This design was run with a modified .lib file in place of the original IHP SG13G2 PDK's. Gate delays, capacitances and power were changed (see the excerpt below), so these are not the results of the original IHP SG13G2. The PDK's .lef, .gds and wire RC files are unchanged.

### src/rtl/layer_scheduler_pkg.sv
// rtl/layer_scheduler_pkg.sv - shared state encoding and index width helper for the layer scheduler
package layer_scheduler_pkg;

    typedef enum logic [2:0] {
        ST_IDLE     = 3'd0,
        ST_BIAS     = 3'd1,
        ST_MAC      = 3'd2,
        ST_ACTIVATE = 3'd3,
        ST_STORE    = 3'd4,
        ST_DONE     = 3'd5
    } layer_state_t;

    // A count of one still needs a one-bit index so ports never collapse to zero width.
    function automatic int index_width(input int n);
        int w;
        w = $clog2(n);
        return (w < 1) ? 1 : w;
    endfunction

endpackage

### src/rtl/index_counter.sv
// rtl/index_counter.sv - modulo-COUNT index counter with explicit terminal compare
module index_counter
    import layer_scheduler_pkg::*;
#(
    parameter int COUNT = 4,
    localparam int W = index_width(COUNT)
) (
    input  logic         clock,
    input  logic         reset,
    input  logic         clear,
    input  logic         enable,
    output logic [W-1:0] count,
    output logic         terminal
);

    localparam logic [W-1:0] LAST = W'(COUNT - 1);

    assign terminal = (count == LAST);

    // Wrap on the terminal compare so non-power-of-two counts never overrun.
    always_ff @(posedge clock) begin
        if (reset || clear) begin
            count <= '0;
        end else if (enable) begin
            count <= terminal ? '0 : count + 1'b1;
        end
    end

endmodule

### src/rtl/layer_scheduler.sv
// rtl/layer_scheduler.sv - sequences bias/MAC/activate/store over all neurons of a layer
module layer_scheduler
    import layer_scheduler_pkg::*;
#(
    parameter int NUM_INPUTS  = 16,
    parameter int NUM_NEURONS = 8,
    localparam int NW = index_width(NUM_NEURONS),
    localparam int IW = index_width(NUM_INPUTS)
) (
    input  logic          clock,
    input  logic          reset,
    input  logic          inputs_ready,
    input  logic          outputs_taken,
    output logic          busy,
    output logic [NW-1:0] neuron_num,
    output logic [IW-1:0] weight_num,
    output logic [IW-1:0] mac_input_num,
    output logic          load_bias,
    output logic          accumulate,
    output logic          activate,
    output logic          store,
    output logic          outputs_valid
);

    layer_state_t  state;
    layer_state_t  state_next;

    logic [IW-1:0] in_count;
    logic          in_terminal;
    logic [NW-1:0] nr_count;
    logic          nr_terminal;

    logic          in_clear;
    logic          in_enable;
    logic          nr_clear;
    logic          nr_enable;

    // The input counter only runs inside MAC; the neuron index holds through DONE
    // so the last stored slot stays visible until the output vector is taken.
    assign in_enable = (state == ST_MAC);
    assign in_clear  = (state != ST_MAC);
    assign nr_enable = (state == ST_STORE) && !nr_terminal;
    assign nr_clear  = (state == ST_DONE) && outputs_taken;

    index_counter #(
        .COUNT (NUM_INPUTS)
    ) u_input_counter (
        .clock    (clock),
        .reset    (reset),
        .clear    (in_clear),
        .enable   (in_enable),
        .count    (in_count),
        .terminal (in_terminal)
    );

    index_counter #(
        .COUNT (NUM_NEURONS)
    ) u_neuron_counter (
        .clock    (clock),
        .reset    (reset),
        .clear    (nr_clear),
        .enable   (nr_enable),
        .count    (nr_count),
        .terminal (nr_terminal)
    );

    always_ff @(posedge clock) begin
        if (reset) begin
            state <= ST_IDLE;
        end else begin
            state <= state_next;
        end
    end

    always_comb begin
        state_next = state;
        case (state)
            ST_IDLE: begin
                if (inputs_ready) begin
                    state_next = ST_BIAS;
                end
            end
            ST_BIAS: begin
                state_next = ST_MAC;
            end
            ST_MAC: begin
                if (in_terminal) begin
                    state_next = ST_ACTIVATE;
                end
            end
            ST_ACTIVATE: begin
                state_next = ST_STORE;
            end
            ST_STORE: begin
                state_next = nr_terminal ? ST_DONE : ST_BIAS;
            end
            ST_DONE: begin
                if (outputs_taken) begin
                    state_next = inputs_ready ? ST_BIAS : ST_IDLE;
                end
            end
            default: begin
                state_next = ST_IDLE;
            end
        endcase
    end

    // Prefetch the next weight one cycle ahead of its accumulate; the last MAC
    // cycle parks the address at zero ready for the next neuron's first weight.
    always_comb begin
        busy          = (state != ST_IDLE);
        weight_num    = '0;
        load_bias     = 1'b0;
        accumulate    = 1'b0;
        activate      = 1'b0;
        store         = 1'b0;
        outputs_valid = 1'b0;
        case (state)
            ST_BIAS: begin
                load_bias = 1'b1;
            end
            ST_MAC: begin
                accumulate = 1'b1;
                weight_num = in_terminal ? '0 : in_count + 1'b1;
            end
            ST_ACTIVATE: begin
                activate = 1'b1;
            end
            ST_STORE: begin
                store = 1'b1;
            end
            ST_DONE: begin
                outputs_valid = 1'b1;
            end
            default: begin
                busy = (state != ST_IDLE);
            end
        endcase
    end

    assign neuron_num = nr_count;

    // ROM output lags its address by one cycle, so the input select follows it.
    always_ff @(posedge clock) begin
        if (reset) begin
            mac_input_num <= '0;
        end else begin
            mac_input_num <= weight_num;
        end
    end

endmodule

### config.mk
export PLATFORM = ihp-sg13g2
export DESIGN_NAME = layer_scheduler
export DESIGN_NICKNAME = d
export VERILOG_FILES = /design/src/rtl/layer_scheduler_pkg.sv /design/src/rtl/index_counter.sv /design/src/rtl/layer_scheduler.sv
export SDC_FILE = /design/constraint.sdc
export NUM_CORES = 1
export LEC_CHECK = 0
export ABC_CLOCK_PERIOD_IN_PS = 1400
export CORE_AREA = 25 25 88 91
export DETAILED_ROUTE_END_ITERATION = 10
export DIE_AREA = 0 0 113 116
export DONT_BUFFER_PORTS = 1
export GPL_TIMING_DRIVEN = 0
export LIB_FILES = /design/modified/sg13g2_stdcell_typ_1p20V_25C.lib
export PLACE_DENSITY_LB_ADDON = 0.05
export SLEW_MARGIN = 30
export SYNTH_ARGS = -nofsm -noshare
export SYNTH_HDL_FRONTEND = slang
export SYNTH_SLANG_ARGS = --single-unit
### constraint.sdc
create_clock -name clock -period 1.4 [get_ports clock]
set_input_delay 0.07 -clock clock [delete_from_list [all_inputs] [get_ports clock]]
set_output_delay 0.07 -clock clock [all_outputs]
set_load 0.02 [all_outputs]
### ihp-sg13g2_excerpts/config.mk
# Excerpt of ihp-sg13g2/config.mk
# A value set with ?= is a default, which the design's own settings replace.
export DONT_USE_CELLS += \
sg13g2_lgcp_1 \
sg13g2_sighold \
sg13g2_slgcp_1 \
sg13g2_dfrbp_2
export CORE_MARGIN ?= 17.5
export PLACE_DENSITY ?= 0.65
export MIN_ROUTING_LAYER    ?= Metal2
export MAX_ROUTING_LAYER    ?= Metal5
### ihp-sg13g2_excerpts/tech.lef
# Excerpt of ihp-sg13g2/lef/sg13g2_tech.lef
LAYER Metal2
  TYPE ROUTING ;
  DIRECTION VERTICAL ;
  PITCH 0.48 ;
  WIDTH 0.20 ;
END Metal2
LAYER Metal3
  TYPE ROUTING ;
  DIRECTION HORIZONTAL ;
  PITCH 0.42 ;
  WIDTH 0.20 ;
END Metal3
LAYER Metal4
  TYPE ROUTING ;
  DIRECTION VERTICAL ;
  PITCH 0.48 ;
  WIDTH 0.20 ;
END Metal4
LAYER Metal5
  TYPE ROUTING ;
  DIRECTION HORIZONTAL ;
  PITCH 0.42 ;
  WIDTH 0.20 ;
END Metal5
# Excerpt of ihp-sg13g2/lef/sg13g2_stdcell.lef
SITE CoreSite
  CLASS CORE ;
  SIZE 0.48 BY 3.78 ;
END CoreSite
### ihp-sg13g2_excerpts/setRC.tcl
# Excerpt of ihp-sg13g2/setRC.tcl
# Resistance in kohm and capacitance in pF, per um of wire. Final timing uses extracted values instead.
set_layer_rc -layer Metal2 -resistance 2.53519E-03 -capacitance 1.69121E-04
set_layer_rc -layer Metal3 -resistance 1.54329E-03 -capacitance 1.82832E-04
set_layer_rc -layer Metal4 -resistance 6.31424E-04 -capacitance 1.66454E-04
set_layer_rc -layer Metal5 -resistance 6.84051E-04 -capacitance 8.57431E-05
set_wire_rc -signal -resistance 2.07259E-03 -capacitance 1.73072E-04
set_wire_rc -clock -resistance 2.48603E-03 -capacitance 1.44812E-04
### ihp-sg13g2_excerpts/modified/cells.lib
/* modified .lib: these are not the original PDK's values */
/* Excerpt of the modified library that the flow read. Cells: for some kinds of gate, the type with
   the most total area after synthesis of the first run. It also covers part of the worst setup path
   after synthesis of the first run. Delay tables are given for some arcs of that path, cut to the
   rows and columns near its slews and loads. Further tables are examples, with their first few
   index points only. Everything else is left out. */
/* /design/modified/sg13g2_stdcell_typ_1p20V_25C.lib (modified) */
library (sg13g2_stdcell_typ_1p20V_25C) {
  delay_model : table_lookup;
  capacitive_load_unit (1,pf);
  leakage_power_unit : "1pW";
  time_unit : "1ns";
  voltage_unit : "1V";
  nom_voltage : 1.2;
  power_lut_template (POWER_7x7ds1) {
    variable_1 : input_transition_time;
    variable_2 : total_output_net_capacitance;
  }
  lu_table_template (TIMING_DELAY_7x7ds1) {
    variable_1 : input_net_transition;
    variable_2 : total_output_net_capacitance;
  }
  power_lut_template (passive_POWER_7x1ds1) {
    variable_1 : input_transition_time;
  }
  cell (sg13g2_a21oi_1) {
    area : 9.072;
    cell_leakage_power : 123.635;
    pin (Y) {
      direction : "output";
      function : "!((A1*A2)+B1)";
      timing () {
        related_pin : "A1";
        timing_sense : negative_unate;
        timing_type : combinational;
        cell_rise (TIMING_DELAY_7x7ds1) {
          index_1 ("0.0186, 0.0966, 0.174");
          index_2 ("0.001, 0.0234");
          values ( \
            "0.0351826, 0.134027", \
            "0.0544859, 0.158371", \
            "0.0650524, 0.178839" \
          );
        }
      }
      internal_power () {
        related_pin : "B1";
        rise_power (POWER_7x7ds1) {
          index_1 ("0.0186, 0.0966, 0.174");
          index_2 ("0.001, 0.0234");
          values ( \
            "0.00160949, 0.00193062", \
            "0.00156683, 0.00175201", \
            "0.00167735, 0.00169707" \
          );
        }
      }
    }
    pin (A1) {
      direction : "input";
      capacitance : 0.00289336;
    }
    pin (A2) {
      direction : "input";
      capacitance : 0.00292751;
    }
    pin (B1) {
      direction : "input";
      capacitance : 0.00276316;
    }
  }
  cell (sg13g2_and4_1) {
    area : 14.5152;
    cell_leakage_power : 229.383;
    pin (X) {
      direction : "output";
      function : "(A*B*C*D)";
      timing () {
        related_pin : "D";
        timing_sense : positive_unate;
        timing_type : combinational;
        cell_rise (TIMING_DELAY_7x7ds1) {
          index_1 ("0.0186, 0.0966, 0.174");
          index_2 ("0.001, 0.0234");
          values ( \
            "0.152239, 0.242541", \
            "0.182705, 0.273424", \
            "0.20508, 0.29694" \
          );
        }
      }
    }
    pin (A) {
      direction : "input";
      capacitance : 0.00191951;
    }
    pin (B) {
      direction : "input";
      capacitance : 0.00202159;
    }
    pin (C) {
      direction : "input";
      capacitance : 0.00201786;
    }
    pin (D) {
      direction : "input";
      capacitance : 0.00202431;
    }
  }
  cell (sg13g2_buf_16) {
    area : 45.36;
    cell_leakage_power : 2285.89;
    pin (X) {
      direction : "output";
      function : "A";
      timing () {
        related_pin : "A";
        timing_sense : positive_unate;
        timing_type : combinational;
        cell_rise (TIMING_DELAY_7x7ds1) {
          index_1 ("0.0186, 0.0966");
          index_2 ("0.001, 0.3744, 0.624");
          values ( \
            "0.0453354, 0.105253, 0.140942", \
            "0.0758241, 0.136709, 0.172323" \
          );
        }
      }
    }
    pin (A) {
      direction : "input";
      capacitance : 0.0126169;
    }
  }
  cell (sg13g2_dfrbpq_1) {
    area : 48.9888;
    cell_leakage_power : 954.665;
    pin (Q) {
      direction : "output";
      function : "IQ";
      timing () {
        related_pin : "CLK";
        timing_sense : non_unate;
        timing_type : rising_edge;
        cell_rise (TIMING_DELAY_7x7ds1) {
          index_1 ("0.0186, 0.0966");
          index_2 ("0.0234, 0.039");
          values ( \
            "0.272514, 0.325793", \
            "0.319433, 0.372855" \
          );
        }
      }
    }
    pin (CLK) {
      direction : "input";
      capacitance : 0.00193878;
      internal_power () {
        rise_power (passive_POWER_7x1ds1) {
          index_1 ("0.0186, 0.0966");
          values ( \
            "0.00894791, 0.00863501" \
          );
        }
      }
    }
    pin (D) {
      direction : "input";
      capacitance : 0.000993734;
    }
    pin (RESET_B) {
      direction : "input";
      capacitance : 0.00356066;
    }
    ff (IQ,IQN) {
      clear : "RESET_B'";
      clocked_on : "CLK";
      next_state : "D";
    }
  }
  cell (sg13g2_inv_1) {
    area : 5.4432;
    cell_leakage_power : 76.2339;
    pin (Y) {
      direction : "output";
      function : "!(A)";
      timing () {
        related_pin : "A";
        timing_sense : negative_unate;
        timing_type : combinational;
        cell_rise (TIMING_DELAY_7x7ds1) {
          index_1 ("0.0186, 0.0966");
          index_2 ("0.001, 0.0234, 0.039");
          values ( \
            "0.0259115, 0.10697, 0.161453", \
            "0.0501901, 0.160498, 0.217151" \
          );
        }
      }
    }
    pin (A) {
      direction : "input";
      capacitance : 0.00306817;
    }
  }
  cell (sg13g2_nand2b_1) {
    area : 9.072;
    cell_leakage_power : 210.934;
    pin (Y) {
      direction : "output";
      function : "!(!A_N*B)";
      timing () {
        related_pin : "A_N";
        timing_sense : positive_unate;
        timing_type : combinational;
        cell_rise (TIMING_DELAY_7x7ds1) {
          index_1 ("0.0186, 0.0966");
          index_2 ("0.001, 0.0234, 0.039");
          values ( \
            "0.0442764, 0.0999286, 0.136921", \
            "0.0726249, 0.128762, 0.165914" \
          );
        }
      }
    }
    pin (A_N) {
      direction : "input";
      capacitance : 0.0019507;
    }
    pin (B) {
      direction : "input";
      capacitance : 0.00263207;
    }
  }
  cell (sg13g2_nor2_1) {
    area : 7.2576;
    cell_leakage_power : 94.5328;
    pin (Y) {
      direction : "output";
      function : "!(A+B)";
      internal_power () {
        related_pin : "B";
        rise_power (POWER_7x7ds1) {
          index_1 ("0.0186, 0.0966");
          index_2 ("0.001, 0.0234");
          values ( \
            "0.00266232, 0.00316028", \
            "0.00256289, 0.00285839" \
          );
        }
      }
    }
    pin (A) {
      direction : "input";
      capacitance : 0.00212848;
    }
    pin (B) {
      direction : "input";
      capacitance : 0.00204334;
    }
  }
  cell (sg13g2_nor2b_1) {
    area : 9.072;
    pin (Y) {
      direction : "output";
      function : "!(A+!B_N)";
      timing () {
        related_pin : "B_N";
        timing_sense : positive_unate;
        timing_type : combinational;
        cell_rise (TIMING_DELAY_7x7ds1) {
          index_1 ("0.0966, 0.174, 0.3294");
          index_2 ("0.001, 0.0234");
          values ( \
            "0.098049, 0.220396", \
            "0.1181, 0.240615", \
            "0.146624, 0.269879" \
          );
        }
      }
    }
    pin (A) {
      direction : "input";
      capacitance : 0.00204644;
    }
    pin (B_N) {
      direction : "input";
      capacitance : 0.00158615;
    }
  }
  cell (sg13g2_nor3_1) {
    area : 9.072;
    pin (Y) {
      direction : "output";
      function : "!(A+B+C)";
      timing () {
        related_pin : "B";
        timing_sense : negative_unate;
        timing_type : combinational;
        cell_fall (TIMING_DELAY_7x7ds1) {
          index_1 ("0.0186, 0.0966");
          index_2 ("0.001, 0.0234, 0.039");
          values ( \
            "0.025445, 0.071434, 0.102446", \
            "0.0516432, 0.114776, 0.148076" \
          );
        }
      }
    }
    pin (A) {
      direction : "input";
      capacitance : 0.00210769;
    }
    pin (B) {
      direction : "input";
      capacitance : 0.00211558;
    }
    pin (C) {
      direction : "input";
      capacitance : 0.00202913;
    }
  }
  cell (sg13g2_o21ai_1) {
    area : 9.072;
    cell_leakage_power : 169.698;
    pin (Y) {
      direction : "output";
      function : "!((A1+A2)*B1)";
      timing () {
        related_pin : "A1";
        timing_sense : negative_unate;
        timing_type : combinational;
        cell_rise (TIMING_DELAY_7x7ds1) {
          index_1 ("0.0186, 0.0966");
          index_2 ("0.001, 0.0234, 0.039");
          values ( \
            "0.0521364, 0.174429, 0.258168", \
            "0.0743717, 0.199705, 0.283664" \
          );
        }
      }
    }
    pin (A1) {
      direction : "input";
      capacitance : 0.00273096;
    }
    pin (A2) {
      direction : "input";
      capacitance : 0.00270589;
    }
    pin (B1) {
      direction : "input";
      capacitance : 0.0025998;
    }
  }
  cell (sg13g2_tiehi) {
    area : 7.2576;
    cell_leakage_power : 89.4218;
    pin (L_HI) {
      direction : "output";
      function : "1";
    }
  }
  cell (sg13g2_xor2_1) {
    area : 14.5152;
    cell_leakage_power : 186.665;
    pin (X) {
      direction : "output";
      function : "(A^B)";
      timing () {
        related_pin : "A";
        timing_sense : non_unate;
        timing_type : combinational;
        cell_rise (TIMING_DELAY_7x7ds1) {
          index_1 ("0.0186, 0.0966, 0.174");
          index_2 ("0.001, 0.0234, 0.039");
          values ( \
            "0.0645988, 0.209734, 0.309136", \
            "0.0960736, 0.246144, 0.34587", \
            "0.115335, 0.276793, 0.377354" \
          );
        }
      }
    }
    pin (A) {
      direction : "input";
      capacitance : 0.00430895;
    }
    pin (B) {
      direction : "input";
      capacitance : 0.00385171;
    }
  }
}
The following results are with the modified .lib, not the original.
-- Word level (Yosys, flattened, before mapping)
Cells that the tools add are included.
- equality and inequality tests: 11
- reduce and logical (&&, ||, !) cells: 8
- add/sub/neg operators: 2
- multiplexer cells: 14
- operators by type and width (cell ; number):
    one-hot mux 3 bit (6 select lines) ; 1
    2-to-1 mux 3 bit ; 5
    == test 3 bit, second input constant ; 3
    2-to-1 mux 4 bit ; 2
    == test 3 x 2 -> 1 bit, second input constant ; 2
    2-to-1 mux 1 bit ; 6
    adder 4 x 1 -> 4 bit, second input constant ; 1
    == test 4 bit, second input constant ; 1
    inequality test 2 bit, second input constant ; 2
    adder 3 x 1 -> 3 bit, second input constant ; 1
    == test 3 x 1 -> 1 bit, second input constant ; 1
    zero test 3 bit ; 1
    inequality test 3 x 2 -> 1 bit, second input constant ; 1
    AND reduction 3 bit ; 1
    nonzero test 3 bit ; 1
    logical AND 1 bit ; 2
    logical OR 1 bit ; 2
    inequality test 2 x 1 -> 1 bit, second input constant ; 1
    zero test 1 bit ; 1
- flip-flop bits (word level): 14
- bits of input ports: 4
- logic and storage cells: 39

-- Depth between registers and ports, before layout
Gate-level depths: netlist of the first run.
- depth in word-level cells: 3
- gate-level depth with buffers: 4
- depth with buffers taken out: 3

-- By module
A second synthesis of the first run with hierarchy kept.
- cell total of the unflattened synthesis: 82
- area total of the unflattened synthesis: 1377.1 um2
- by module, submodules not included (module ; area an instance (um2) ; cells an instance ; times used ; seq. area each (um2)):
    layer_scheduler ; 769.3 ; 52 ; 1 ; 342.9
    index_counter at u_input_counter ; 346.6 ; 17 ; 1 ; 196.0
    index_counter at u_neuron_counter ; 261.3 ; 13 ; 1 ; 147.0

-- Least setup slack after synthesis of the first run
OpenSTA, ideal clock, no wires.
- kind: register -> register
- start: register u_neuron_counter.count[0]
- end: register u_neuron_counter.count[1]
- slack: 0.601 ns
- buffers on the path: 0
- clock period less this slack: 0.799 ns
- cell stages (with the launch flop): 4
- data required time: 1.255 ns
- library setup time: 0.145 ns
- arrival time: 0.654 ns
- path through: dfrbpq_1 > nor2b_1 > and4_1 > nor3_1
- cells in the longest elaborated chain, start to end: 3
- elaborated cells between the ends (all ways): 5
- classes of those cells: 1 x add/sub; 1 x eq/ne; 1 x mux; 2 x reduce/logical
- ends and longest elaborated chain (element ; RTL line ; source):
    start: declaration ; index_counter.sv:12 ; output logic [W-1:0] count,
    start signal: assignment ; index_counter.sv:25 ; count <= terminal ? '0 : count + 1'b1;
    branches (longest 3 deep; another with adder 3 x 1 -> 3 bit) ; - ;
Several ways; the timed one is not identified.
A chain may end at the register's enable or synchronous reset.

-- Worst setup path after layout of the first run
- start: register state[2]
- end: output port weight_num[0]
- cells in the longest elaborated chain, start to end: 2
- ends and longest elaborated chain (element ; RTL line ; source):
    start: declaration ; layer_scheduler.sv:25 ; layer_state_t state;
    start signal: assignment ; layer_scheduler.sv:71 ; state <= state_next;
    == test 3 x 2 -> 1 bit ; layer_scheduler.sv:118 ; case (state)
    2-to-1 mux 4 bit ; layer_scheduler.sv:118 ;
    end: declaration ; layer_scheduler.sv:16 ; output logic [IW-1:0] weight_num,
No other way between the ends.

-- Cells and area after synthesis of the first run, for the excerpt's cell types
- instances and area (cell ; number ; total area (um2)):
    dfrbpq_1 ; 14 ; 685.8
    nor2_1 ; 14 ; 101.6
    a21oi_1 ; 6 ; 54.4
    nor2b_1 ; 6 ; 54.4
    buf_16 ; 1 ; 45.4
    and4_1 ; 2 ; 29.0
    xor2_1 ; 2 ; 29.0
    inv_1 ; 5 ; 27.2
    nand2b_1 ; 3 ; 27.2
    nor3_1 ; 2 ; 18.1
    o21ai_1 ; 2 ; 18.1
    tiehi ; 1 ; 7.3
    types not in the excerpt (10) ; 17 ; 177.8
    all cells ; 75 ; 1275.5

-- Slew, load and delay along the worst setup path after synthesis of the first run
OpenSTA, ideal clock, no wires.
- kind: register -> register
- launch clock arrival: 0.0000 ns
- arc by arc (cell ; pins ; edges ; slew at the input (ns) ; fanout ; load (pF) ; arc delay (ns)):
    dfrbpq_1 ; CLK -> Q ; rise -> rise ; 0.0000 ; 4 ; 0.0264 ; 0.2714
    nor2b_1 ; B_N -> Y ; rise -> rise ; 0.1414 ; 4 ; 0.0104 ; 0.1613
    and4_1 ; D -> X ; rise -> rise ; 0.0979 ; 1 ; 0.0021 ; 0.1876
    nor3_1 ; B -> Y ; rise -> fall ; 0.0420 ; 1 ; 0.0010 ; 0.0333
- arrival time: 0.6536 ns
- data required time: 1.2549 ns
- slack: 0.6013 ns

The following results are with the modified .lib, not the original.
==> key figures, run 1 <==
Detailed routing
  • DRC: 0
  • Vias per cell: 5.202
  • Antenna-violating nets left: 0
  • Vias: 489
  • WL Metal3: 1.010 mm
  • WL Metal2: 1.329 mm
  • Wire per inst: 24.96 um
  • Routed wire length: 2.346 mm
  • Metal4 wire len: 7 um
  • Initial DRC count: 39
  • Pre-antenna DRT Iters: 4

Floorplanning
  • Initial core utilization: 31.81%
  • Core Region: 4010 um^2
  • Die area: 13110 um^2
  • Die height: 116 um
  • Tap cells: 0
  • Row count: 17
  • Die span in x: 113 um
  • Top-level I/O count: 21

Finish
  • Synth-to-layout area growth: 11.95%
  • Commonest cells after routing, fill and taps aside: 14 x nor2_1, 14 x dfrbpq_1, 14 x tiehi, 6 x nor2b_1, 6 x a21oi_1
  • # diodes: 0
  • Nets: 100
  • Share of layout cells above drive strength 1: 7.447%

Timing
  • Setup TNS: 0 ns
  • Clock period minus worst slack: 1.048 ns
  • Final setup vio count: 0
  • Slew Limit Headroom: 91.48%
  • Hold Slack: 0.05611 ns
  • RSZ-0062 raised after global routing: false
  • Tcrit/Tclk final: 74.83%
  • Pins over their fanout limit: 0
  • Max-slew violations: 0
  • Clock Skew: 0.006651 ns
  • Final hold vios: 0
  • Fmax: 954.6 MHz
  • Slew @ Worst Pin: 0.2137 ns

Job
  • # Max-Cap Violations: 0

Power
  • Leak: 0.2515 uW
  • Flop pwr share: 76.6%
  • Switch Pwr: 96.26 uW
  • Pint: 489.3 uW
  • Combinational share of power: 7.0%
  • Sw Ratio: 16.43%
  • Maximum vdd ir drop: 0.001476 V
  • Pwr/cell area: 410.3 nW/um^2
  • Part of the power in the clock network: 16.4%

Yosys
  • Largest family of logic cells by synthesized area: simple AND/OR/NAND/NOR gates
  • Mean post-synth cell area: 17.01 um^2
  • Post-Syn Instances: 75
  • Number of synthesized register bits: 14
  • XOR/XNOR Fraction of Synth Area: 3.414%
  • Seq/Total Area, Yosys: 53.77%
  • Simple-gate share of the synthesized area: 27.88%
  • Synthesized area: 1276 um^2
  • Complex-gate fraction of the synthesized area: 7.536%
  • Library cells used by synthesis: 22
  • Number of synthesis warnings: 1
  • Post-synthesis mux area share: 0%

Place
  • GPL Wtd Cong: 0.4894
  • Dpl hpwl: 1.913 mm
  • Input/output buffers: 0

Critical path
  • Setup CP Type: reg2out
  • CP required: 1.33 ns
  • CP startpoint: state[2]
  • Worst reg2reg startpoint: state[2]
  • Critical path capture point type: output port
  • CP startpoint kind: register
  • R2R Path End: mac_input_num[2]
  • Crit Path Max Fanout: 8
  • Worst r2r path cells: 5
  • R2R setup slack: 0.43 ns
  • CP arrival: 0.98 ns

Clocking
  • CTS root buffer: buf_2
  • CTS tree: done
  • Resized cells post-CTS: 0
  • Clock sink count: 14
  • Skew-Pair Late Insertion Delay: 0.13 ns
  • Clock transition at the registers of the reported paths: 0.06 ns
  • Clock buffer depth: 2
  • Total CTS buffers: 3
  • Htree depth: 1

GRT
  • Total track usage: 2.685%
  • Initial antenna violation count: 0
  • Largest net degree at the start of global routing: 9
  • Global route overflow: 0
  • First-pass GRT wire length: 3.686 mm
  • Vias in the first global route: 489

Min path
  • Hold_sp: reset
  • Hold path cells: 2
  • Worst Hold Path EP: u_neuron_counter.count[2]
  • HP Class: in2reg

Run status
  • Status: complete, no violations
[how the worst max path moves through the flow]
stage	cells after the start	slack, ns	end
6_report	5	0.35	weight_num[0]
4_1_cts	5	0.31	weight_num[0]
3_5_place_dp	5	0.45	mac_input_num[2]
2_1_floorplan	3	0.60	u_neuron_counter.count[1]
3_3_place_gp	3	0.53	u_neuron_counter.count[1]
5_1_grt	5	0.19	weight_num[3]
[power groups by stage]
stage               combinational (uW)  clock [uW]  sequential (uW)
floorplan                         32.0           0              454
global placement                  39.1           0              456
detailed placement                40.2           0              456
CTS                               42.1         109              448
global route                      47.5         124              448
finish                            40.9        95.9              449
[sequential cells by signal, indices dropped and copies added (netlist names)]
register / count
u_input_counter.count: 4
state: 3
u_neuron_counter.count: 3
mac_input_num: 4
[synthesized netlist by cell type]
master / n / area, um^2
a21o_1: 1 / 12.70
a21oi_1: 6 / 54.43
a22oi_1: 1 / 10.85
and2_1: 3 / 27.22
and4_1: 2 / 29.03
and4_2: 1 / 16.33
buf_16: 1 / 45.36
buf_4: 1 / 14.52
dfrbpq_1: 14 / 685.8
inv_1: 5 / 27.22
nand2_1: 3 / 21.77
nand2b_1: 3 / 27.22
nand3_1: 3 / 27.22
nand4_1: 2 / 21.77
nor2_1: 14 / 101.6
nor2_2: 1 / 10.89
nor2b_1: 6 / 54.43
nor3_1: 2 / 18.14
o21ai_1: 2 / 18.14
tiehi: 1 / 7.258
xnor2_1: 1 / 14.52
xor2_1: 2 / 29.03
[worst max-delay path: stages, from the launching register on]
cell and delay, ns:
dfrbpq_1 0.27, buf_16 0.08, buf_1 0.09, nor2_2 0.09, nand2_1 0.12, nor2_1 0.20
[what timing repair did]
action,4_1_cts,5_1_grt
setup buffers,0,0
hold buffers,1,0
endpoints found under the hold margin,2,0
[metal layers]
layer   part of all wire (%)  vias to the layer above  GRT usage, %
Metal5                     0                        -             0
Metal4                  0.30                        0             0
Metal3                    43                        2         4.031
Metal2                    57                      206         6.997
Metal1                     -                      281             -
[cell families after synthesis]
group,Yosys count
AND/OR/NAND/NOR,40
flip-flops,14
AO/OA/AOI/OAI,10
buffers and inverters,7
XOR/XNOR,3
other,1
[per-stage QoR]
stage | std cells | util [%] | power [uW] | worst slack (ns) | area (um^2)
after CTS | 94 | 35.61 | 599.4 | 0.3106 | 1428
final | 94 | 35.61 | 585.8 | 0.3524 | 1428
after global placement | 88 | 34.16 | 494.9 | 0.5257 | 1370
after detailed placement | 90 | 34.52 | 496.1 | 0.4463 | 1384
after floorplan | 88 | - | 485.9 | 0.6013 | 1370
after global routing | 94 | 35.61 | 619.2 | 0.1947 | 1428
[cell type report]
cell class | instances | area, um^2
timing repair buffer | 3 | 30.84
multi-input combinational | 53 | 495.3
inverter | 5 | 27.22
tie | 14 | 101.6
fill | 280 | 2582
clock buffer | 3 | 27.22
sequential | 14 | 685.8
buffer | 2 | 59.88
Power figures use the tool's default switching activity.
==> run 2: changes to the inputs <==
--- a/config.mk
+++ b/config.mk
@@ -5,7 +5,7 @@
 export SDC_FILE = /design/constraint.sdc
 export NUM_CORES = 1
 export LEC_CHECK = 0
-export ABC_CLOCK_PERIOD_IN_PS = 1400
+export ABC_CLOCK_PERIOD_IN_PS = 1050
 export CORE_AREA = 25 25 88 91
 export DETAILED_ROUTE_END_ITERATION = 10
 export DIE_AREA = 0 0 113 116
==> constraint.sdc (replaced) <==
create_clock -name clock -period 1.05 [get_ports clock]
set_input_delay 0.0525 -clock clock [delete_from_list [all_inputs] [get_ports clock]]
set_output_delay 0.0525 -clock clock [all_outputs]
set_load 0.02 [all_outputs]
The following results are with the modified .lib, not the original.
==> key figures, run 2 (synthesis gave the netlist of run 1 again) <==
Min path
  • HP Class: in2reg (unchanged)

GRT
  • First-pass GRT wire length: 3.686 mm (unchanged)
  • Total track usage: 2.685% (unchanged)
  • Largest net degree at the start of global routing: 9 (unchanged)
  • Initial antenna violation count: 0 (unchanged)
  • Vias in the first global route: 489 (unchanged)
  • Global route overflow: 0 (unchanged)

Timing
  • Clock period minus worst slack: 0.9336 ns
  • Final hold vios: 0 (unchanged)
  • Post-route setup slack: 0.1164 ns (was 0.3524 ns)
  • Slew @ Worst Pin: 0.2137 ns (unchanged)
  • Final setup vio count: 0 (unchanged)
  • Pins over their fanout limit: 0 (unchanged)
  • Max-slew violations: 0 (unchanged)
  • Slew Limit Headroom: 91.48% (unchanged)
  • Setup TNS: 0 ns (unchanged)
  • Clock Skew: 0.005513 ns (was 0.006651 ns)
  • Tcrit/Tclk final: 88.91%
  • Fmax: 1071 MHz
  • RSZ-0062 raised after global routing: true (was false)

Detailed routing
  • DRC: 0 (unchanged)
  • Antenna-violating nets left: 0 (unchanged)
  • Pre-antenna DRT Iters: 3 (was 4)
  • Wire per inst: 24.86 um (was 24.96 um)
  • Vias per cell: 5.211 (was 5.202)
  • Vias: 495 (was 489)
  • Initial DRC count: 41 (was 39)
  • Routed wire length: 2.362 mm (was 2.346 mm)

Critical path
  • CP max stage delay: 0.26 ns (was 0.27 ns)
  • CP dominant cell by count: nor2_2
  • Crit Path Max Fanout: 8 (unchanged)
  • CP required: 1.00 ns (was 1.33 ns)
  • CP startpoint kind: register (unchanged)
  • Critical path capture point type: output port (unchanged)
  • Crit path max-delay family: simple AND/OR/NAND/NOR gates (unchanged)
  • Setup CP Type: reg2out (unchanged)
  • CP bufs+invs: 2 (unchanged)
  • Critical-path top delay cell: dfrbpq_2 (was dfrbpq_1)
  • Cell Chain, Critical Path: buf_16 > buf_1 > nor2_2 > nand2_2 > nor2_2 (was buf_16 > buf_1 > nor2_2 > nand2_1 > nor2_1)
  • CP arrival: 0.88 ns (was 0.98 ns)

Floorplanning
  • Die area: 13110 um^2 (unchanged)
  • Row count: 17 (unchanged)
  • Tap cells: 0 (unchanged)
  • Top-level I/O count: 21 (unchanged)
  • Core Region: 4010 um^2 (unchanged)
  • Die height: 116 um (unchanged)
  • Die span in x: 113 um (unchanged)
  • Initial core utilization: 31.81% (unchanged)

Place
  • Input/output buffers: 0 (unchanged)
  • Cell count after placement: 90 (unchanged)
  • Dpl hpwl: 1.913 mm (unchanged)
  • GPL Wtd Cong: 0.4894 (unchanged)
  • Pre-CTS WS: 0.09630 ns (was 0.4463 ns)

Finish
  • # diodes: 0 (unchanged)
  • Non-Filler Instances: 95 (was 94)
  • Top flop regs: mac_input_num: 4 flops, u_input_counter.count: 4 flops (unchanged)
  • Commonest cells after routing, fill and taps aside: 14 x tiehi, 13 x dfrbpq_1, 10 x nor2_1, 6 x nor2b_1, 6 x a21oi_1 (was 14 x nor2_1, 14 x dfrbpq_1, 14 x tiehi, 6 x nor2b_1, 6 x a21oi_1)
  • Synth-to-layout area growth: 14.51% (was 11.95%)
  • Share of layout cells above drive strength 1: 16.84% (was 7.447%)
  • Final core occ: 36.43% (was 35.61%)
  • Nets: 101 (was 100)
  • Commonest non-fill, non-tap cell in the layout: tiehi

Power
  • Leak: 0.2512 uW (was 0.2515 uW)
  • Maximum vdd ir drop: 0.001967 V (was 0.001476 V)
  • Pwr/cell area: 536.8 nW/um^2 (was 410.3 nW/um^2)

Clocking
  • Skew-Pair Late Insertion Delay: 0.13 ns (about the same)
  • Clock transition at the registers of the reported paths: 0.05 ns (was 0.06 ns)
  • Clock sink count: 14 (unchanged)
  • Clock buffer depth: 2 (unchanged)
  • Htree depth: 1 (unchanged)
  • Total CTS buffers: 3 (unchanged)
  • CTS root buffer: buf_2 (unchanged)
  • CTS tree: done (unchanged)

Run status
  • Status: complete, no violations (unchanged)

Job
  • # Max-Cap Violations: 0 (unchanged)
run 2: changes by cell type in the layout (fill, tap and decap cells not counted), sizes merged:
cell and change:
buf +1
run 2: final timing paths:
| path | from | endpoint | slack, ns | cells past startpoint |
|---|---|---|---|---|
| hold reg to reg | u_input_counter.count[0] | u_input_counter.count[0] | 0.40 | 1 |
| setup reg to reg | u_neuron_counter.count[0] | u_neuron_counter.count[1] | 0.16 | 3 |
| hold / removal | reset | u_neuron_counter.count[2] | 0.04 | 2 |
| setup / recovery | state[2] | weight_num[0] | 0.12 | 5 |
run 2: per-layer routing:
metal | wire, um | track usage [%] | up-vias
Metal1 | - | - | 283
Metal2 | 1330 | 6.997 | 210
Metal3 | 1025 | 4.031 | 2
Metal4 | 7 | 0 | 0
Metal5 | 0 | 0 | -
run 2: cell type report:
class                   count  area, um^2
multi-input cells          53       513.5
repair buffers              4       39.92
fillers                   272        2549
inverters                   5       30.84
tie cells                  14       101.6
flip-flops and latches     14       687.7
clock buffers               3       27.22
plain buffers               2       59.88
run 2: power breakdown:
| part | internal (uW) | switching (uW) | total [uW] |
|---|---|---|---|
| logic | 19.9 | 38.6 | 58.5 |
| registers | 592 | 7.32 | 599 |
| clock network | 42.9 | 83.4 | 127 |
| total | 654 | 129 | 784 |
run 2: what timing repair did:
item                                    4_1_cts  5_1_grt
setup buffers                                 0        1
hold endpoints to repair                      2        0
hold buffers                                  1        0
pin swaps                                     0        3
gates resized for setup                       0        8
endpoints found under the setup margin        4       14
run 2: per-stage QoR:
stage	cell area [um^2]	total power, uW	hold slack (ns)
2_1_floorplan	1370	647.9	0.1070
3_3_place_gp	1370	659.9	0.1101
3_5_place_dp	1384	661.5	0.1136
4_1_cts	1428	799.1	0.03059
5_1_grt	1461	829.9	0.02827
6_report	1461	784.1	0.03858
==> run 3: changes to the inputs <==
--- a/config.mk
+++ b/config.mk
@@ -5,7 +5,7 @@
 export SDC_FILE = /design/constraint.sdc
 export NUM_CORES = 1
 export LEC_CHECK = 0
-export ABC_CLOCK_PERIOD_IN_PS = 1050
+export ABC_CLOCK_PERIOD_IN_PS = 1000
 export CORE_AREA = 25 25 88 91
 export DETAILED_ROUTE_END_ITERATION = 10
 export DIE_AREA = 0 0 113 116
==> constraint.sdc (replaced) <==
create_clock -name clock -period 1 [get_ports clock]
set_input_delay 0.05 -clock clock [delete_from_list [all_inputs] [get_ports clock]]
set_output_delay 0.05 -clock clock [all_outputs]
set_load 0.005 [all_outputs]
The following results are with the modified .lib, not the original.
==> key figures, run 3 (synthesis gave the netlist of run 1 again) <==
Power
  • Pint: 687.1 uW (was 654.5 uW)
  • Combinational share of power: 6.4% (was 7.5%)
  • Flop pwr share: 77.3% (was 76.4%)
  • Sw Ratio: 15.40% (was 16.50%)
  • Switch Pwr: 125.2 uW (was 129.4 uW)
  • Leak: 0.2502 uW (was 0.2512 uW)
  • Maximum vdd ir drop: 0.002049 V (was 0.001967 V)
  • Part of the power in the clock network: 16.4% (was 16.1%)
  • Tot Pwr: 812.5 uW (was 784.1 uW)
  • Pwr/cell area: 561.9 nW/um^2 (was 536.8 nW/um^2)

Floorplanning
  • Row count: 17 (unchanged)
  • Tap cells: 0 (unchanged)
  • Die area: 13110 um^2 (unchanged)
  • Core Region: 4010 um^2 (unchanged)
  • Die height: 116 um (unchanged)
  • Die span in x: 113 um (unchanged)
  • Initial core utilization: 31.81% (unchanged)
  • Top-level I/O count: 21 (unchanged)

Timing
  • Max-slew violations: 0 (unchanged)
  • Clock Skew: 0.005491 ns (was 0.005513 ns)
  • Slew @ Worst Pin: 0.1455 ns (was 0.2137 ns)
  • Pins over their fanout limit: 0 (unchanged)
  • Clock period minus worst slack: 0.8830 ns
  • Fmax: 1132 MHz
  • Tcrit/Tclk final: 88.30%
  • Final setup vio count: 0 (unchanged)
  • Final hold vios: 0 (unchanged)
  • Slew Limit Headroom: 94.20% (was 91.48%)
  • RSZ-0062 raised after global routing: true (unchanged)
  • Post-route setup slack: 0.1170 ns (was 0.1164 ns)

Place
  • Dpl hpwl: 1.913 mm (unchanged)
  • Post-DP Area: 1384 um^2 (unchanged)
  • Cell count after placement: 90 (unchanged)
  • Input/output buffers: 0 (unchanged)
  • Pre-CTS WS: 0.04630 ns (was 0.09630 ns)
  • GPL Wtd Cong: 0.4894 (unchanged)

Finish
  • Top flop regs: mac_input_num: 4 flops, u_input_counter.count: 4 flops (unchanged)
  • Share of layout cells above drive strength 1: 11.58% (was 16.84%)
  • Non-Filler Instances: 95 (unchanged)
  • Final Cell Area: 1446 um^2 (was 1461 um^2)
  • Commonest cells after routing, fill and taps aside: 14 x nor2_1, 14 x tiehi, 13 x dfrbpq_1, 6 x a21oi_1 (was 14 x tiehi, 13 x dfrbpq_1, 10 x nor2_1, 6 x nor2b_1, 6 x a21oi_1)
  • Synth-to-layout area growth: 13.37% (was 14.51%)
  • Nets: 101 (unchanged)
  • # diodes: 0 (unchanged)
  • Final core occ: 36.06% (was 36.43%)

GRT
  • First-pass GRT wire length: 3.686 mm (unchanged)
  • Largest net degree at the start of global routing: 9 (unchanged)
  • Global route overflow: 0 (unchanged)
  • Initial antenna violation count: 0 (unchanged)
  • Total track usage: 2.685% (unchanged)
  • Vias in the first global route: 489 (unchanged)

Clocking
  • CTS tree: done (unchanged)
  • Htree depth: 1 (unchanged)
  • Skew-Pair Late Insertion Delay: 0.13 ns (about the same)
  • Clock sink count: 14 (unchanged)
  • CTS root buffer: buf_2 (unchanged)
  • Clock buffer depth: 2 (unchanged)
  • Clock transition at the registers of the reported paths: 0.05 ns (about the same)
  • Total CTS buffers: 3 (unchanged)

Detailed routing
  • DRC: 0 (unchanged)
  • Pre-antenna DRT Iters: 3 (unchanged)
  • Vias per cell: 5.221 (was 5.211)
  • Antenna-violating nets left: 0 (unchanged)
  • Initial DRC count: 31 (was 41)
  • Routed wire length: 2.368 mm (was 2.362 mm)
  • Vias: 496 (was 495)
  • Wire per inst: 24.93 um (was 24.86 um)

Critical path
  • CP required: 0.99 ns (was 1.00 ns)
  • CP arrival: 0.87 ns (was 0.88 ns)
  • Setup CP Type: reg2reg (was reg2out)
  • Cell Chain, Critical Path: buf_4 > buf_1 > nor2_1 > and4_2 > nor3_1 (was buf_16 > buf_1 > nor2_2 > nand2_2 > nor2_2)
  • Crit Path Max Fanout: 8 (unchanged)
  • CP startpoint kind: register (unchanged)
  • CP max stage delay: 0.23 ns (was 0.26 ns)
  • Critical path capture point type: register (was output port)
  • Critical-path top delay cell: dfrbpq_1 (was dfrbpq_2)

Run status
  • Status: complete, no violations (unchanged)

Job
  • # Max-Cap Violations: 0 (unchanged)

Min path
  • HP Class: in2reg (unchanged)
run 3: final cells by class:
cell class	count	area [um^2]
sequential	14	687.7
clock buffer	3	27.22
timing repair buffer	4	39.92
buffer	2	59.88
inverter	5	27.22
multi-input combinational	53	502.6
fill	279	2564
tie	14	101.6
run 3: stage by stage:
step | hold WS (ns) | setup TNS (ns)
floorplan | 0.1045 | 0
global placement | 0.1076 | 0
detailed placement | 0.1111 | 0
CTS | 0.02809 | 0
global route | 0.02577 | -0.006960
finish | 0.03593 | 0
run 3: path summary, 6_finish.rpt:
| path | startpoint | end | slack (ns) | depth (start not counted) |
|---|---|---|---|---|
| worst max register to register | state[1] | u_neuron_counter.count[0] | 0.12 | 5 |
| worst min register to register | u_neuron_counter.count[0] | u_neuron_counter.count[0] | 0.38 | 2 |
| worst min-delay path | reset | u_neuron_counter.count[2] | 0.04 | 2 |
| worst max-delay path | state[1] | u_neuron_counter.count[0] | 0.12 | 5 |
run 3: timing repair:
| item | CTS | global route |
|---|---|---|
| setup buffers | 0 | 1 |
| resized for setup | 0 | 3 |
| endpoints found under the setup margin | 0 | 14 |
| hold buffers | 1 | 0 |
| endpoints found under the hold margin | 2 | 0 |
run 3: critical path: cells and delay by family (launching register included):
kind	cells	cell delay, ns
DFF	1	0.23
buffers and inverters	2	0.17
and+or+nand+nor	3	0.34
run 3: power groups by stage:
stage | Combinational (uW) | Sequential [uW] | Clock (uW)
6_report | 51.9 | 628 | 133
5_1_grt | 60.7 | 626 | 174
4_1_cts | 50.4 | 626 | 153
3_5_place_dp | 47.8 | 637 | 0
3_3_place_gp | 46.3 | 637 | 0
2_1_floorplan | 36.4 | 634 | 0
run 3: per-layer routing:
| metal | global-route usage [%] | vias up | wire length [um] |
|---|---|---|---|
| Metal5 | 0 | - | 0 |
| Metal4 | 0 | 0 | 7 |
| Metal3 | 4.031 | 2 | 1024 |
| Metal2 | 6.997 | 210 | 1336 |
| Metal1 | - | 284 | - |
